## src/rtl/uart_fifo_arbiter_pkg.sv

```systemverilog
// Shared types for the UART TX fifo arbiter: controller state encoding.
package uart_arb_pkg;

    typedef enum logic [1:0] {
        ST_IDLE  = 2'd0,
        ST_GRANT = 2'd1,
        ST_FLUSH = 2'd2,
        ST_DONE  = 2'd3
    } arb_state_e;

endpackage

```

## src/rtl/uart_fifo_arbiter_if.sv

```systemverilog
// Bundle of producer streams, fifo push side and flush/grant status for the arbiter.
interface uart_fifo_arbiter_if #(
    parameter int unsigned NUM_REQ    = 4,
    parameter int unsigned DATA_WIDTH = 8
);
    localparam int unsigned ID_W = $clog2(NUM_REQ);

    logic [NUM_REQ-1:0]            REQ_VALID;
    logic [NUM_REQ-1:0]            REQ_LAST;
    logic [NUM_REQ*DATA_WIDTH-1:0] REQ_DATA;
    logic [NUM_REQ-1:0]            REQ_READY;
    logic                          FIFO_FULL;
    logic                          FIFO_PUSH;
    logic [DATA_WIDTH-1:0]         FIFO_DATA;
    logic                          FIFO_FLUSH;
    logic                          FLUSH_REQ;
    logic                          FLUSH_DONE;
    logic                          GRANT_VALID;
    logic [ID_W-1:0]               GRANT_ID;

    modport slave (
        input  REQ_VALID, REQ_LAST, REQ_DATA, FIFO_FULL, FLUSH_REQ,
        output REQ_READY, FIFO_PUSH, FIFO_DATA, FIFO_FLUSH, FLUSH_DONE,
               GRANT_VALID, GRANT_ID
    );

    modport master (
        output REQ_VALID, REQ_LAST, REQ_DATA, FIFO_FULL, FLUSH_REQ,
        input  REQ_READY, FIFO_PUSH, FIFO_DATA, FIFO_FLUSH, FLUSH_DONE,
               GRANT_VALID, GRANT_ID
    );
endinterface

```

## src/rtl/uart_fifo_arbiter_rr_pick.sv

```systemverilog
// Combinational round-robin picker: first set request at or above ptr, with wrap.
module rr_pick #(
    parameter int unsigned NUM_REQ = 4
) (
    input  logic [NUM_REQ-1:0]         req,
    input  logic [$clog2(NUM_REQ)-1:0] ptr,
    output logic                       found,
    output logic [$clog2(NUM_REQ)-1:0] idx
);
    localparam int unsigned ID_W = $clog2(NUM_REQ);

    int unsigned cand;

    always_comb begin
        found = 1'b0;
        idx   = '0;
        cand  = 0;
        for (int unsigned k = 0; k < NUM_REQ; k++) begin
            // Explicit wrap so non-power-of-2 NUM_REQ never indexes past the last requester
            cand = 32'(ptr) + k;
            if (cand >= NUM_REQ) cand = cand - NUM_REQ;
            if (!found && req[cand]) begin
                found = 1'b1;
                idx   = ID_W'(cand);
            end
        end
    end
endmodule

```

## src/rtl/uart_fifo_arbiter.sv

```systemverilog
// Round-robin sharing of one UART TX fifo push port with bounded bursts and flush sequencing.
module uart_fifo_arbiter
    import uart_arb_pkg::*;
#(
    parameter int unsigned NUM_REQ    = 4,
    parameter int unsigned DATA_WIDTH = 8,
    parameter int unsigned MAX_BURST  = 4
) (
    input logic                CLK,
    input logic                RESET_N,
    uart_fifo_arbiter_if.slave bus
);
    localparam int unsigned ID_W  = $clog2(NUM_REQ);
    localparam int unsigned CNT_W = $clog2(MAX_BURST + 1);

    arb_state_e            state_q, state_d;
    logic [ID_W-1:0]       id_q, id_d;
    logic [ID_W-1:0]       ptr_q, ptr_d;
    logic [CNT_W-1:0]      cnt_q, cnt_d;
    logic                  flush_q, flush_d;
    logic                  done_q, done_d;

    logic                  pick_found;
    logic [ID_W-1:0]       pick_idx;
    logic                  sel_valid, sel_last;
    logic [DATA_WIDTH-1:0] sel_data;
    logic                  granted, accept, rel_grant;
    logic [CNT_W-1:0]      cnt_inc;
    logic [NUM_REQ-1:0]    ready_vec;

    rr_pick #(.NUM_REQ(NUM_REQ)) u_pick (
        .req   (bus.REQ_VALID),
        .ptr   (ptr_q),
        .found (pick_found),
        .idx   (pick_idx)
    );

    always_comb begin
        sel_valid = 1'b0;
        sel_last  = 1'b0;
        sel_data  = '0;
        for (int unsigned k = 0; k < NUM_REQ; k++) begin
            if (id_q == ID_W'(k)) begin
                sel_valid = bus.REQ_VALID[k];
                sel_last  = bus.REQ_LAST[k];
                sel_data  = bus.REQ_DATA[k*DATA_WIDTH +: DATA_WIDTH];
            end
        end
    end

    always_comb begin
        // Handshake is gated by RESET_N so the reset cycle never pushes an abandoned beat
        granted   = (state_q == ST_GRANT) && RESET_N;
        accept    = granted && sel_valid && !bus.FIFO_FULL;
        cnt_inc   = cnt_q + CNT_W'(1);
        rel_grant = !sel_valid || (accept && (sel_last || cnt_inc == CNT_W'(MAX_BURST)));
        ready_vec = '0;
        for (int unsigned k = 0; k < NUM_REQ; k++) begin
            if (granted && !bus.FIFO_FULL && id_q == ID_W'(k)) ready_vec[k] = 1'b1;
        end

        state_d = state_q;
        id_d    = id_q;
        ptr_d   = ptr_q;
        cnt_d   = cnt_q;
        flush_d = 1'b0;
        done_d  = 1'b0;
        case (state_q)
            ST_IDLE: begin
                if (bus.FLUSH_REQ) begin
                    state_d = ST_FLUSH;
                    flush_d = 1'b1;
                end else if (pick_found) begin
                    state_d = ST_GRANT;
                    id_d    = pick_idx;
                end
            end
            ST_GRANT: begin
                if (accept) cnt_d = cnt_inc;
                if (rel_grant) begin
                    state_d = ST_IDLE;
                    cnt_d   = '0;
                    ptr_d   = (id_q == ID_W'(NUM_REQ - 1)) ? '0 : id_q + ID_W'(1);
                end
            end
            ST_FLUSH: begin
                state_d = ST_DONE;
                done_d  = 1'b1;
            end
            ST_DONE:  state_d = ST_IDLE;
            default:  state_d = ST_IDLE;
        endcase
    end

    always_ff @(posedge CLK) begin
        if (!RESET_N) begin
            state_q <= ST_IDLE;
            id_q    <= '0;
            ptr_q   <= '0;
            cnt_q   <= '0;
            flush_q <= 1'b0;
            done_q  <= 1'b0;
        end else begin
            state_q <= state_d;
            id_q    <= id_d;
            ptr_q   <= ptr_d;
            cnt_q   <= cnt_d;
            flush_q <= flush_d;
            done_q  <= done_d;
        end
    end

    assign bus.REQ_READY   = ready_vec;
    assign bus.FIFO_PUSH   = accept;
    assign bus.FIFO_DATA   = granted ? sel_data : '0;
    assign bus.FIFO_FLUSH  = flush_q;
    assign bus.FLUSH_DONE  = done_q;
    assign bus.GRANT_VALID = (state_q == ST_GRANT);
    assign bus.GRANT_ID    = id_q;
endmodule
```

## src/flat_wrapper.sv

```systemverilog
// flat-port wrapper written by rule: the top's interface ports become plain ports
module uart_fifo_arbiter_flat import uart_arb_pkg::*;
#(
    parameter int unsigned NUM_REQ    = 4,
    parameter int unsigned DATA_WIDTH = 8,
    parameter int unsigned MAX_BURST  = 4
)
  (CLK, RESET_N, bus_REQ_VALID, bus_REQ_LAST, bus_REQ_DATA, bus_FIFO_FULL, bus_FLUSH_REQ, bus_REQ_READY, bus_FIFO_PUSH, bus_FIFO_DATA, bus_FIFO_FLUSH, bus_FLUSH_DONE, bus_GRANT_VALID, bus_GRANT_ID);
  uart_fifo_arbiter_if #(.NUM_REQ(NUM_REQ), .DATA_WIDTH(DATA_WIDTH)) bus_i ();
  input logic CLK;
  input logic RESET_N;
  input wire logic [$bits(bus_i.REQ_VALID)-1:0] bus_REQ_VALID;
  input wire logic [$bits(bus_i.REQ_LAST)-1:0] bus_REQ_LAST;
  input wire logic [$bits(bus_i.REQ_DATA)-1:0] bus_REQ_DATA;
  input wire logic [$bits(bus_i.FIFO_FULL)-1:0] bus_FIFO_FULL;
  input wire logic [$bits(bus_i.FLUSH_REQ)-1:0] bus_FLUSH_REQ;
  output wire logic [$bits(bus_i.REQ_READY)-1:0] bus_REQ_READY;
  output wire logic [$bits(bus_i.FIFO_PUSH)-1:0] bus_FIFO_PUSH;
  output wire logic [$bits(bus_i.FIFO_DATA)-1:0] bus_FIFO_DATA;
  output wire logic [$bits(bus_i.FIFO_FLUSH)-1:0] bus_FIFO_FLUSH;
  output wire logic [$bits(bus_i.FLUSH_DONE)-1:0] bus_FLUSH_DONE;
  output wire logic [$bits(bus_i.GRANT_VALID)-1:0] bus_GRANT_VALID;
  output wire logic [$bits(bus_i.GRANT_ID)-1:0] bus_GRANT_ID;
  assign bus_i.REQ_VALID = bus_REQ_VALID;
  assign bus_i.REQ_LAST = bus_REQ_LAST;
  assign bus_i.REQ_DATA = bus_REQ_DATA;
  assign bus_i.FIFO_FULL = bus_FIFO_FULL;
  assign bus_i.FLUSH_REQ = bus_FLUSH_REQ;
  assign bus_REQ_READY = bus_i.REQ_READY;
  assign bus_FIFO_PUSH = bus_i.FIFO_PUSH;
  assign bus_FIFO_DATA = bus_i.FIFO_DATA;
  assign bus_FIFO_FLUSH = bus_i.FIFO_FLUSH;
  assign bus_FLUSH_DONE = bus_i.FLUSH_DONE;
  assign bus_GRANT_VALID = bus_i.GRANT_VALID;
  assign bus_GRANT_ID = bus_i.GRANT_ID;
  uart_fifo_arbiter #(.NUM_REQ(NUM_REQ), .DATA_WIDTH(DATA_WIDTH), .MAX_BURST(MAX_BURST)) u_core (.CLK(CLK), .RESET_N(RESET_N), .bus(bus_i));
endmodule
```

## config.mk

```make
export PLATFORM = ihp-sg13g2
export DESIGN_NAME = uart_fifo_arbiter_flat
export DESIGN_NICKNAME = d
export VERILOG_FILES = /design/src/rtl/uart_fifo_arbiter_pkg.sv /design/src/rtl/uart_fifo_arbiter_if.sv /design/src/rtl/uart_fifo_arbiter_rr_pick.sv /design/src/rtl/uart_fifo_arbiter.sv /design/src/flat_wrapper.sv
export SDC_FILE = /design/constraint.sdc
export NUM_CORES = 1
export LEC_CHECK = 0
export BUFFER_PORTS_ARGS = -buffer_cell sg13g2_buf_1
export CAP_MARGIN = 40
export CORE_UTILIZATION = 31
export CTS_BUF_LIST = sg13g2_buf_16
export DETAILED_ROUTE_END_ITERATION = 12
export SLEW_MARGIN = 40
export SYNTH_ARGS = -nofsm -noshare
export SYNTH_HDL_FRONTEND = slang
export SYNTH_SLANG_ARGS = --single-unit
```

## constraint.sdc

```tcl
create_clock -name CLK -period 2.55 [get_ports CLK]
set_input_delay 0.3825 -clock CLK [delete_from_list [all_inputs] [get_ports CLK]]
set_output_delay 0.3825 -clock CLK [all_outputs]
set_load 0.05 [all_outputs]
```

## After elaboration in Yosys (flattened, before gate mapping)

Index checks and enable logic that the tools add are counted.

- $add $sub $neg: 9
- Multipliers: 0
- Div/mod/pow operators: 0
- $lt $le $gt $ge: 8
- Equality and inequality tests: 9
- Shift-type cells: 0
- Mux-type cells: 46
- Bitwise operators: 1
- Reduce and logical (&&, ||, !) cells: 27

Operators with widths:

| operator | number |
|---|---|
| 32-bit by 3-bit less-than comparator with 1-bit output, second input constant | 4 |
| 32-bit 2-to-1 mux | 4 |
| 8-bit 2-to-1 mux | 5 |
| 1-bit 2-to-1 mux | 22 |
| 2-bit 2-to-1 mux | 8 |
| 1-bit logical AND | 12 |
| 3-bit by 3-bit subtractor with 4-bit output, second input constant | 3 |
| 3-bit greater-or-equal comparator, second input constant | 3 |
| 1-bit binary-select mux with 2-bit select | 4 |
| 2-bit == test, second input constant | 4 |
| 2-bit one-hot mux with 4 select lines | 1 |
| 2-bit AND reduction | 4 |
| 2-bit by 2-bit adder with 3-bit output, second input constant | 2 |
| 3-bit 2-to-1 mux | 2 |
| 1-bit logical NOT | 5 |
| 2-bit by 1-bit == test with 1-bit output, second input constant | 2 |
| 2-bit logical NOT | 2 |
| 2-bit by 3-bit subtractor with 4-bit output, second input constant | 1 |
| 2-bit by 1-bit adder with 3-bit output, second input constant | 1 |
| 3-bit by 1-bit adder with 3-bit output, second input constant | 1 |
| 3-bit == test, second input constant | 1 |
| 2-bit by 3-bit greater-or-equal comparator with 1-bit output, second input constant | 1 |
| 3-bit by 2-bit inequality test with 1-bit output, second input constant | 1 |
| 3-bit AND reduction | 1 |
| 5 further kinds | 6 |

- Bits in registers: 11
- Latch bits: 0
- Bits in writable memories: 0
- Memory bits (read-only): 0
- Input bits: 44
- Output and inout port bits: 18
- Word-level logic and storage cells: 106
- Memories: 0

## Depth between registers and ports, before layout

Gate-level depths: netlist of run 1.

- Depth after elaboration: 17
- Mapped depth: 6
- Mapped depth without buffers: 5

## Modules after synthesis

Synthesis of run 1 repeated with hierarchy kept, for this count alone.

- Cell total of the unflattened synthesis: 105
- Area, all modules: 1700.1 um^2

By module, submodules not included:

| module | instances | cells each | area an instance (um^2) |
|---|---|---|---|
| uart_fifo_arbiter | 1 | 91 | 1564.0 |
| rr_pick | 1 | 14 | 136.1 |

## Least setup slack after synthesis of run 1

No wires, ideal clock.

- Kind: reg-to-output
- Start: register u_core.id_q[0], in the netlist u_core.bus.GRANT_ID[0]
- End: output port bus_REQ_READY[1]
- Arrival time: 1.435 ns
- Required time: 2.168 ns
- Slack: 0.732 ns
- Cell stages (with the launch flop): 5
- Cells stage by stage: dfrbpq_1 > buf_16 > buf_1 > inv_1 > nor4_1

- Longest elaborated chain between the ends: 3

Ends and longest elaborated chain:

| element | RTL line | RTL |
|---|---|---|
| from (decl) | uart_fifo_arbiter.sv:17 | `logic [ID_W-1:0] id_q, id_d;` |
| from (signal assigned) | uart_fifo_arbiter.sv:105 | `id_q <= id_d;` |
| 2-bit by 1-bit == test with 1-bit output | uart_fifo_arbiter.sv:59 | `if (granted && !bus.FIFO_FULL && id_q == ID_W'(k)) ready_vec[k] = 1'b1;` |
| 1-bit logical AND | uart_fifo_arbiter.sv:59 |  |
| 1-bit 2-to-1 mux | uart_fifo_arbiter.sv:59 |  |
| to (decl) | flat_wrapper.sv:17 | `output wire logic [$bits(bus_i.REQ_READY)-1:0] bus_REQ_READY;` |

No other way between the ends.

## Worst setup path after layout of run 1

Ends and elaborated chain as after synthesis.

==> results of run 1 <==
cells in the mapped netlist (all sizes together):
library cell,instances
tiehi,1
nor2,14
nand3,2
nor2b,11
inv,11
xnor2,1
nand3b,3
or3,1
nor4,3
buf,5
nand2,4
nand4,1
a21oi,7
dfrbpq,11
or2,1
o21ai,2
nor3,3
or4,1
mux2,3
a22oi,4
mux4,10
and2,2
nand2b,1
stage by stage:
| stage | utilization (%) | power (mW) | hold slack, ns | worst slack, ns | instance area [µm²] |
|---|---|---|---|---|---|
| 2_1_floorplan | - | 0.328 | 0.252 | 0.732 | 1760 |
| 3_3_place_gp | 41.0 | 0.355 | 0.268 | 0.942 | 2160 |
| 3_5_place_dp | 41.0 | 0.358 | 0.291 | 0.913 | 2160 |
| 4_1_cts | 43.7 | 0.587 | 0.297 | 0.877 | 2300 |
| 5_1_grt | 43.7 | 0.604 | 0.311 | 0.761 | 2300 |
| 6_report | 43.7 | 0.581 | 0.296 | 0.896 | 2300 |
sequential cells by signal (all words and copies together) (netlist names):
| register | count |
|---|---|
| u_core.bus.FIFO_FLUSH | 1 |
| u_core.bus.FLUSH_DONE | 1 |
| u_core.bus.GRANT_ID | 2 |
| u_core.cnt_q | 3 |
| u_core.ptr_q | 2 |
| u_core.state_q | 2 |
worst register-to-register path, delay by kind of cell (launching register included):
kind | cells | stage delay [ns]
AND/OR/NAND/NOR | 3 | 0.32
AO/OA/AOI/OAI | 1 | 0.14
buffers and inverters | 2 | 0.43
flip-flops | 1 | 0.23
multiplexers | 1 | 0.30
cell families (layout without fill, tap and decap cells):
logic type / count (synthesis) / in the layout / share of synthesized area (%)
AND/OR/NAND/NOR: 47 / 47 / 25.1
multiplexers: 13 / 13 / 25.8
AO/OA/AOI/OAI: 13 / 13 / 7.73
XOR/XNOR: 1 / 1 / 0.859
flip-flops: 11 / 11 / 31.9
buffers and inverters: 16 / 81 / 8.16
other: 1 / 11 / 0.430
power by group through the flow:
stage | combinational, mW | sequential, mW | clock (mW)
after global routing | 0.117 | 0.249 | 0.238
final | 0.108 | 0.248 | 0.225
after CTS | 0.108 | 0.248 | 0.230
after floorplan | 0.0739 | 0.254 | 0
after global placement | 0.105 | 0.250 | 0
after detailed placement | 0.108 | 0.250 | 0
area by class of cell:
cell class	count	area [µm²]	share of cell area, %
Clock buffer	3	136	5.91
Sequential cell	11	539	23.4
Clock inverter	1	5.44	0.236
Timing Repair Buffer	66	479	20.8
Tie cell	11	79.8	3.46
Inverter	11	59.9	2.60
Multi-Input combinational cell	74	1010	43.6
worst min path at each step:
| stage | cells after the start | end | slack (ns) |
|---|---|---|---|
| detailed placement | 2 | u_core.cnt_q[2]$_SDFFE_PN0P_ | 0.29 |
| finish | 2 | u_core.cnt_q[2]$_SDFFE_PN0P_ | 0.30 |
| global placement | 2 | u_core.cnt_q[2]$_SDFFE_PN0P_ | 0.27 |
| global route | 2 | u_core.cnt_q[2]$_SDFFE_PN0P_ | 0.31 |
| CTS | 2 | u_core.cnt_q[2]$_SDFFE_PN0P_ | 0.30 |
| floorplan | 2 | u_core.cnt_q[2]$_SDFFE_PN0P_ | 0.25 |
per-layer routing:
metal	vias to the layer above	part of all wire [%]	wire length, µm	GRT usage (%)
Metal2	445	64	2910	16.0
Metal5	-	0	0	0
Metal1	524	-	-	-
Metal4	0	1.4	63	0
Metal3	19	35	1570	6.71
==> key figures, run 1 <==
Setup path
  – R2r setup slk: 0.99 ns
  – WP data arrival: 1.27 ns
  – Crit path cell chain: buf_1, buf_1, inv_1, nor4_1, buf_1
  – Worst path bufs/invs: 4
  – Startpoint types: flop
  – Worst R2R Start: u_core.bus.GRANT_ID[0]$_SDFFE_PN0P_
  – Critical Path Stages: 5
  – Critical Path Sink Type: output pin
  – Critical Path Sink: bus_REQ_READY[1]
  – Max incr delay on CP: 0.25 ns
  – Req. time, crit path: 2.17 ns
  – Worst setup startpoint: u_core.bus.GRANT_ID[0]$_SDFFE_PN0P_
  – WS Path Type: flop to output pin
  – Most frequent CP cell: buf_1
  – R2r worst-path depth: 7
  – Crit Path Max Fanout: 8
  – Reg2reg end: u_core.cnt_q[1]$_SDFFE_PN0P_
  – Critical path's top delay family: buffers and inverters
  – Critical-path top delay cell: buf_1

Final layout
  – Area growth syn-to-layout: 36.4%
  – Layout fillers: 333
  – Most frequent cells in the layout: buf_1 (66), nor2_1 (14), inv_1 (12), dfrbpq_1 (11), tiehi (11)
  – N_diodes: 0
  – Final net count: 222
  – Share of cells above drive strength 1: 2.82%
  – Fin cells: 177
  – Commonest non-fill, non-tap cell in the layout: buf_1

Clocking
  – Post-cts hold buffer count: 0
  – H-tree depth: 1
  – CTS resizes: 0
  – Cts bufs inserted: 3
  – Reg clk slew, reported paths: 0.02 ns
  – CTS sink count: 11
  – Clock Latency Late Sink: 0.12 ns
  – Max clock buf depth: 2
  – CTS root buffer: buf_16
  – CTS tree: done
  – Post-CTS setup repair buffer count: 0

Synth
  – Post-synthesis cell type count: 27
  – Leading area contributor after synthesis: dfrbpq_1
  – Synthesized area per cell: 16.6 µm²
  – Synth warnings: 1
  – Post-synthesis sequential area ratio: 31.9%
  – Mapped Cells: 102
  – Post-synth top area share: 31.9%
  – Yosys reg bits: 11
  – Synth top area cells: dfrbpq_1 (32%), mux4_1 (23%), nor2_1 (6.0%)
  – Post-synthesis cell area: 1690 µm²

Timing
  – Max Freq: 605 MHz
  – Final worst-path cycle share: 64.8%
  – Slew @ Worst Pin: 0.347 ns
  – Setup TNS: 0 ns
  – Finish-stage setup viols: 0
  – RSZ-0062 raised after global routing: no
  – Tmin final: 1.65 ns
  – Slew Limit Fails: 0
  – Max-fanout violation count: 0
  – Final hold vios: 0
  – Worst Clk Skew: 0.000713 ns
  – Max-slew headroom: 86.2%

GRT
  – Largest net degree at the start of global routing: 9
  – First-pass GRT wire length: 6980 µm
  – Total gr overflow: 0
  – Antenna violations before repair: 0
  – Vias in the first global route: 1,032
  – GRT Overall Usage: 5.35%

Power and ir drop
  – Pwr/cell area: 252 nW/µm²
  – Peak supply drop: 2.02 mV
  – Clk pwr share: 38.7%
  – Net Sw Frac: 19.7%
  – Switching power: 0.115 mW
  – Sequential power share: 42.7%
  – Pleak: 195 nW
  – Int Power: 0.467 mW
  – Gate power share: 18.5%

Detailed routing
  – Initial DRC Count: 48
  – DRT Pass-1 Iters: 4
  – Post-route ant nets: 0
  – Routed length per instance: 25.6 µm
  – Via Count: 988
  – Routed WL: 4540 µm
  – Vias/cell: 5.58
  – Drt drc: 0

Job
  – Max Cap Viol: 0

Floorplanning
  – Num tapcells: 0
  – IO Pins: 62
  – Die Y: 109 µm
  – Core Area: 5270 µm²
  – Initial Utilization: 32.0%
  – Die area: 11,800 µm²
  – Die Wd: 109 µm
  – Floorplan row count: 19

Placement
  – IO Port Bufs: 61
  – DP Cell Count: 173
  – Routability cong.: 0.496
  – Post-DP HPWL: 4010 µm

Worst hold path
  – Worst hold start: u_core.cnt_q[2]$_SDFFE_PN0P_
  – HP Class: flop to flop

Status
  – Status: finished clean
No activity file was read; power rests on OpenSTA's default activity.
==> run 2: changes to the inputs <==
--- a/config.mk
+++ b/config.mk
@@ -5,6 +5,7 @@
 export SDC_FILE = /design/constraint.sdc
 export NUM_CORES = 1
 export LEC_CHECK = 0
+export ABC_AREA = 1
 export BUFFER_PORTS_ARGS = -buffer_cell sg13g2_buf_1
 export CAP_MARGIN = 40
 export CORE_UTILIZATION = 31
==> constraint.sdc (replaced) <==
create_clock -name CLK -period 1.7 [get_ports CLK]
set_input_delay 0.255 -clock CLK [delete_from_list [all_inputs] [get_ports CLK]]
set_output_delay 0.255 -clock CLK [all_outputs]
set_load 0.05 [all_outputs]
==> run 2 against run 1 <==
  * Utilization shrank 0.97 points
  * Design area grew 7.6%
  * Count of clock-buffer cells in the layout is the same
  * Area after synthesis grew 9.0%
  * Die area grew 6.1%
  * Total power grew 70%
  * Largest power group unchanged
==> key figures, run 2 <==
Status
  – Status: finished clean

GRT
  – Vias in the first global route: 1,174
  – Metal2 GRT Util: 11.5%
  – Busiest grt layer: Metal2
  – Antenna violations before repair: 0
  – Metal4 GRT Util: 0%
  – GRT Overall Usage: 5.21%
  – Total gr overflow: 0
  – GRT Metal3 Usage: 9.52%
  – First-pass GRT wire length: 7160 µm
  – Largest net degree at the start of global routing: 9

Final layout
  – Largest register FFs: 3
  – Area growth syn-to-layout: 34.7%
  – Commonest non-fill, non-tap cell in the layout: buf_1
  – Design Area, Final: 2480 µm²
  – Layout fillers: 402
  – Reg area: 539 µm²
  – Final net count: 280
  – Share of cells above drive strength 1: 11.9%
  – Area of the multi-input gates: 1110 µm²
  – Post-layout util: 42.7%
  – Fin cells: 235
  – Largest register by flop count: u_core.cnt_q
  – Most frequent cells in the layout: buf_1 (67), nand2_1 (30), inv_1 (17), a22oi_1 (16), nor2_1 (16)
  – N_diodes: 0

Clocking
  – Cts bufs inserted: 3
  – CTS sink count: 11
  – Post-cts hold buffer count: 0
  – H-tree depth: 1
  – CTS tree: done
  – Reg clk slew, reported paths: 0.02 ns
  – Post-CTS setup repair buffer count: 0
  – CTS resizes: 0
  – CTS root buffer: buf_16
  – Max clock buf depth: 2
  – Clock Latency Late Sink: 0.12 ns

Placement
  – Dpl ws: 0.426 ns
  – Routability cong.: 0.465
  – Post-DP HPWL: 3970 µm
  – Placed cell area: 2340 µm²
  – DP Cell Count: 231
  – IO Port Bufs: 61

Floorplanning
  – IO Pins: 62
  – Die area: 12,600 µm²
  – Num tapcells: 0
  – Initial Utilization: 31.7%
  – Die Y: 112 µm
  – Floorplan row count: 20
  – Die Wd: 112 µm
  – Core Area: 5810 µm²

Detailed routing
  – Routed length per instance: 19.3 µm
  – Drt drc: 0
  – Vias/cell: 4.97
  – Via Count: 1,167
  – Initial DRC Count: 47
  – DRT Pass-1 Iters: 4
  – Routed WL: 4540 µm
  – Post-route ant nets: 0

Power and ir drop
  – Tot Pwr: 0.988 mW
  – Pwr/cell area: 398 nW/µm²
  – Peak supply drop: 2.80 mV
  – Pleak: 214 nW

Setup path
  – Crit path cell chain: nand2_1, inv_1, a22oi_1, a21oi_1, buf_1
  – Worst setup startpoint: u_core.bus.GRANT_ID[1]$_SDFFE_PN0P_
  – Critical Path Sink: bus_FIFO_DATA[4]
  – Req. time, crit path: 1.44 ns
  – Critical-path top delay cell: dfrbpq_1
  – Critical Path Sink Type: output pin
  – R2r worst-path depth: 12
  – Crit Path Max Fanout: 8
  – WP data arrival: 1.13 ns
  – Critical Path Stages: 5
  – Worst path bufs/invs: 2
  – WS Path Type: flop to output pin
  – Startpoint types: flop
  – R2r setup slk: 0.47 ns
  – Worst R2R Start: u_core.bus.GRANT_ID[0]$_SDFFE_PN0P_
  – Max incr delay on CP: 0.25 ns
  – Reg2reg end: u_core.ptr_q[1]$_SDFFE_PN0P_
  – Critical path's top delay family: buffers and inverters

Synth
  – List of most frequent post-synthesis cells: nand2_1 (30), a22oi_1 (16), inv_1 (16), nor2_1 (16), a21oi_1 (12)
  – Post-synthesis cell type count: 25
  – Synth warnings: 1
  – Top-count cell post-synth: nand2_1
  – Post-synthesis cell area: 1840 µm²
  – Yosys reg bits: 11
  – Top_reg_cell synth: dfrbpq_1
  – Synthesized area per cell: 11.7 µm²
  – Post-synthesis sequential area ratio: 29.3%
  – Synth top area cells: dfrbpq_1 (29%), nand2_1 (12%), a22oi_1 (9.4%)
  – Post-synth top area share: 29.3%
  – Mapped Cells: 158
  – Leading area contributor after synthesis: dfrbpq_1

Timing
  – Setup TNS: 0 ns
  – Final hold vios: 0
  – Max-fanout violation count: 0
  – Slew @ Worst Pin: 0.232 ns
  – Tmin final: 1.38 ns
  – Max-slew headroom: 90.8%
  – Final WS setup: 0.319 ns
  – Hold_ws: 0.273 ns
  – Slew Limit Fails: 0
  – Worst Clk Skew: 0.000648 ns
  – Final worst-path cycle share: 81.2%
  – Finish-stage setup viols: 0
  – RSZ-0062 raised after global routing: no
  – Max Freq: 724 MHz

Worst hold path
  – HP Class: flop to flop

Job
  – Max Cap Viol: 0
[run 2: cell types whose count changed in the layout (fill, tap and decap cells not counted), sizes merged, moves of 4 or more]
cell,previous run,this run
inv,12,21
nor2,14,24
nand2,4,38
mux4,10,0
nor2b,11,7
a22oi,4,16
nand3,2,8
o21ai,2,9
a21oi,7,13
[run 2: layout make-up]
type                            instances  area share (%)
Clock buffer                            3            5.49
Clock inverter                          1           0.219
Inverter                               20            4.83
Multi-Input combinational cell        122            44.9
Sequential cell                        11            21.7
Tie cell                               11            3.22
Timing Repair Buffer                   67            19.6
[run 2: metal layers]
metal	routed length [µm]	up-vias	part of all wire, %
Metal3	2400	11	53
Metal1	-	670	-
Metal2	2080	486	46
Metal4	60	0	1.3
Metal5	0	-	0
[run 2: worst min path at each step]
stage / from / endpoint / slack, ns / depth (start not counted)
3_5_place_dp: u_core.cnt_q[2]$_SDFFE_PN0P_ / u_core.cnt_q[2]$_SDFFE_PN0P_ / 0.27 / 2
5_1_grt: u_core.cnt_q[2]$_SDFFE_PN0P_ / u_core.cnt_q[2]$_SDFFE_PN0P_ / 0.30 / 2
2_1_floorplan: u_core.cnt_q[2]$_SDFFE_PN0P_ / u_core.cnt_q[2]$_SDFFE_PN0P_ / 0.25 / 2
4_1_cts: u_core.cnt_q[2]$_SDFFE_PN0P_ / u_core.cnt_q[2]$_SDFFE_PN0P_ / 0.28 / 2
6_report: u_core.cnt_q[2]$_SDFFE_PN0P_ / u_core.cnt_q[2]$_SDFFE_PN0P_ / 0.27 / 2
3_3_place_gp: u_core.cnt_q[2]$_SDFFE_PN0P_ / u_core.cnt_q[2]$_SDFFE_PN0P_ / 0.27 / 2
[run 2: report_power, final]
part | switching (mW) | internal (mW) | total, mW
clock network | 0.0785 | 0.258 | 0.337
registers | 0.0154 | 0.376 | 0.391
logic | 0.169 | 0.0906 | 0.259
total | 0.263 | 0.725 | 0.988
[run 2: kinds of logic after synthesis]
kind of cell           share of synthesized area, %
AO/OA/AOI/OAI                                  20.6
other                                         0.394
flip-flops                                     29.3
AND/OR/NAND/NOR                                38.3
XOR/XNOR                                       1.58
buffers and inverters                          9.86
[run 2: worst min-delay path: cells and delay by family, from the launching register on]
kind | cells | cell delay, ns
buffers and inverters | 1 | 0.04
DFF | 1 | 0.16
and+or+nand+nor | 1 | 0.03
==> run 3: changes to the inputs <==
--- a/config.mk
+++ b/config.mk
@@ -5,7 +5,7 @@
 export SDC_FILE = /design/constraint.sdc
 export NUM_CORES = 1
 export LEC_CHECK = 0
-export ABC_AREA = 1
+export ABC_AREA = 0
 export BUFFER_PORTS_ARGS = -buffer_cell sg13g2_buf_1
 export CAP_MARGIN = 40
 export CORE_UTILIZATION = 31
==> constraint.sdc (replaced) <==
create_clock -name CLK -period 1.4 [get_ports CLK]
set_input_delay 0.21 -clock CLK [delete_from_list [all_inputs] [get_ports CLK]]
set_output_delay 0.21 -clock CLK [all_outputs]
set_load 0.05 [all_outputs]
==> run 3 against run 2 <==
  * Die area down 5.7%
  * Final cell count down 24%
  * Utilization up 4.7 points
  * Non-clock buffer count unchanged
  * Wire length up 3.0%
  * Critical endpoint is now bus_FIFO_DATA[5]
  * Highest routed layer unchanged
==> key figures, run 3 (synthesized netlist as in run 1, its figures left out) <==
Status
  – Status: finished clean

Detailed routing
  – Initial DRC Count: 48
  – Routed length per instance: 26.3 µm
  – Vias/cell: 5.58
  – Via Count: 994
  – Drt drc: 0
  – Routed WL: 4680 µm
  – Post-route ant nets: 0
  – DRT Pass-1 Iters: 4

GRT
  – First-pass GRT wire length: 7270 µm
  – Total gr overflow: 0
  – Largest net degree at the start of global routing: 9
  – Antenna violations before repair: 0
  – Vias in the first global route: 994
  – GRT Overall Usage: 5.59%

Floorplanning
  – Core Area: 5270 µm²
  – Die Wd: 109 µm
  – Floorplan row count: 19
  – Die Y: 109 µm
  – IO Pins: 62
  – Initial Utilization: 32.0%
  – Die area: 11,800 µm²
  – Num tapcells: 0

Power and ir drop
  – Peak supply drop: 3.40 mV
  – Switching power: 0.218 mW
  – Clk pwr share: 38.3%
  – Pleak: 191 nW
  – Gate power share: 19.8%
  – Net Sw Frac: 20.1%
  – Int Power: 0.865 mW
  – Pwr/cell area: 433 nW/µm²
  – Sequential power share: 42.0%

Timing
  – Slew @ Worst Pin: 0.267 ns
  – Hold_ws: 0.277 ns
  – Max Freq: 756 MHz
  – Max-fanout violation count: 0
  – Max-slew headroom: 89.3%
  – Finish-stage setup viols: 0
  – Final hold vios: 0
  – Slew Limit Fails: 0
  – RSZ-0062 raised after global routing: no
  – Final worst-path cycle share: 94.5%
  – Tmin final: 1.32 ns
  – Setup TNS: 0 ns
  – Worst Clk Skew: 0.00192 ns

Placement
  – Post-DP HPWL: 4160 µm
  – IO Port Bufs: 61
  – Routability cong.: 0.510

Clocking
  – Clock Latency Late Sink: 0.12 ns
  – Max clock buf depth: 2
  – Post-CTS setup repair buffer count: 0
  – CTS root buffer: buf_16
  – CTS resizes: 0
  – H-tree depth: 1
  – CTS sink count: 11
  – Reg clk slew, reported paths: 0.02 ns
  – Cts bufs inserted: 3
  – Post-cts hold buffer count: 0
  – CTS tree: done

Job
  – Max Cap Viol: 0

Setup path
  – Req. time, crit path: 1.19 ns
  – Crit path cell chain: buf_2, mux4_1, nor2b_2, buf_8
  – Critical path's top delay family: buffers and inverters
  – Crit Path Max Fanout: 8
  – WS Path Type: flop to output pin
  – Max incr delay on CP: 0.29 ns
  – Worst path bufs/invs: 2
  – Startpoint types: flop
  – WP data arrival: 1.11 ns
  – Critical-path top delay cell: dfrbpq_1
  – Critical Path Sink Type: output pin
  – Worst setup startpoint: u_core.bus.GRANT_ID[1]$_SDFFE_PN0P_
  – Worst R2R Start: u_core.bus.GRANT_ID[0]$_SDFFE_PN0P_

Final layout
  – Final net count: 223
  – Reg area: 539 µm²
  – Layout fillers: 314
  – N_diodes: 0
  – Largest register by flop count: u_core.cnt_q
  – Largest register FFs: 3
  – Area of the multi-input gates: 1050 µm²
  – Area growth syn-to-layout: 48.0%
  – Share of cells above drive strength 1: 12.4%
  – Most frequent cells in the layout: buf_1 (57), nor2_1 (14), inv_1 (12), dfrbpq_1 (11), tiehi (11)
  – Commonest non-fill, non-tap cell in the layout: buf_1

Worst hold path
  – HP Class: flop to flop
  – Worst hold start: u_core.cnt_q[2]$_SDFFE_PN0P_
## run 3: cell count changes in the layout (fill, tap and decap cells not counted), sizes merged, moves of 4 or more
cell | previous run | this run
nand2 | 38 | 4
a22oi | 16 | 4
mux4 | 0 | 10
nor2 | 24 | 14
inv | 21 | 12
o21ai | 9 | 2
a21oi | 13 | 7
nand3 | 8 | 2
nor2b | 7 | 11
## run 3: cell type report
cell class                      instances  area share (%)
Inverter                               11            2.39
Tie cell                               11            3.19
Sequential cell                        11            21.6
Clock buffer                            3            5.44
Multi-Input combinational cell         74            41.8
Clock inverter                          1           0.218
Timing Repair Buffer                   67            25.4
## run 3: power groups by stage
stage | clock (mW) | sequential, mW | combinational, mW
final | 0.414 | 0.455 | 0.214
after global placement | 0 | 0.457 | 0.209
after floorplan | 0 | 0.463 | 0.141
after global routing | 0.433 | 0.456 | 0.232
after detailed placement | 0 | 0.458 | 0.214
after CTS | 0.419 | 0.455 | 0.214
## run 3: worst min-delay path: cells and delay by family (launching register included)
family,cells,cell delay [ns]
buffers and inverters,1,0.03
and+or+nand+nor,1,0.03
DFF,1,0.17
## run 3: metrics by stage
stage	cell area, µm²	std cells	power (mW)	utilization (%)	setup slack (ns)
2_1_floorplan	1800	112	0.605	-	0.0191
3_3_place_gp	2360	174	0.666	44.7	0.235
3_5_place_dp	2360	174	0.671	44.7	0.210
4_1_cts	2500	178	1.09	47.4	0.0748
5_1_grt	2500	178	1.12	47.4	0.00499
6_report	2500	178	1.08	47.4	0.0766
## run 3: final timing paths
kind                                  end  slack (ns)  cells after the start
min          u_core.cnt_q[2]$_SDFFE_PN0P_        0.28                      2
max reg2reg  u_core.cnt_q[1]$_SDFFE_PN0P_        0.20                      5
max                      bus_FIFO_DATA[5]        0.08                      4
min reg2reg  u_core.cnt_q[2]$_SDFFE_PN0P_        0.28                      2
## run 3: layer usage
metal	wire, µm	vias to the layer above	GRT usage [%]
Metal5	0	-	0
Metal2	3060	449	17.8
Metal4	185	0	0.525
Metal3	1430	22	5.82
Metal1	-	523	-
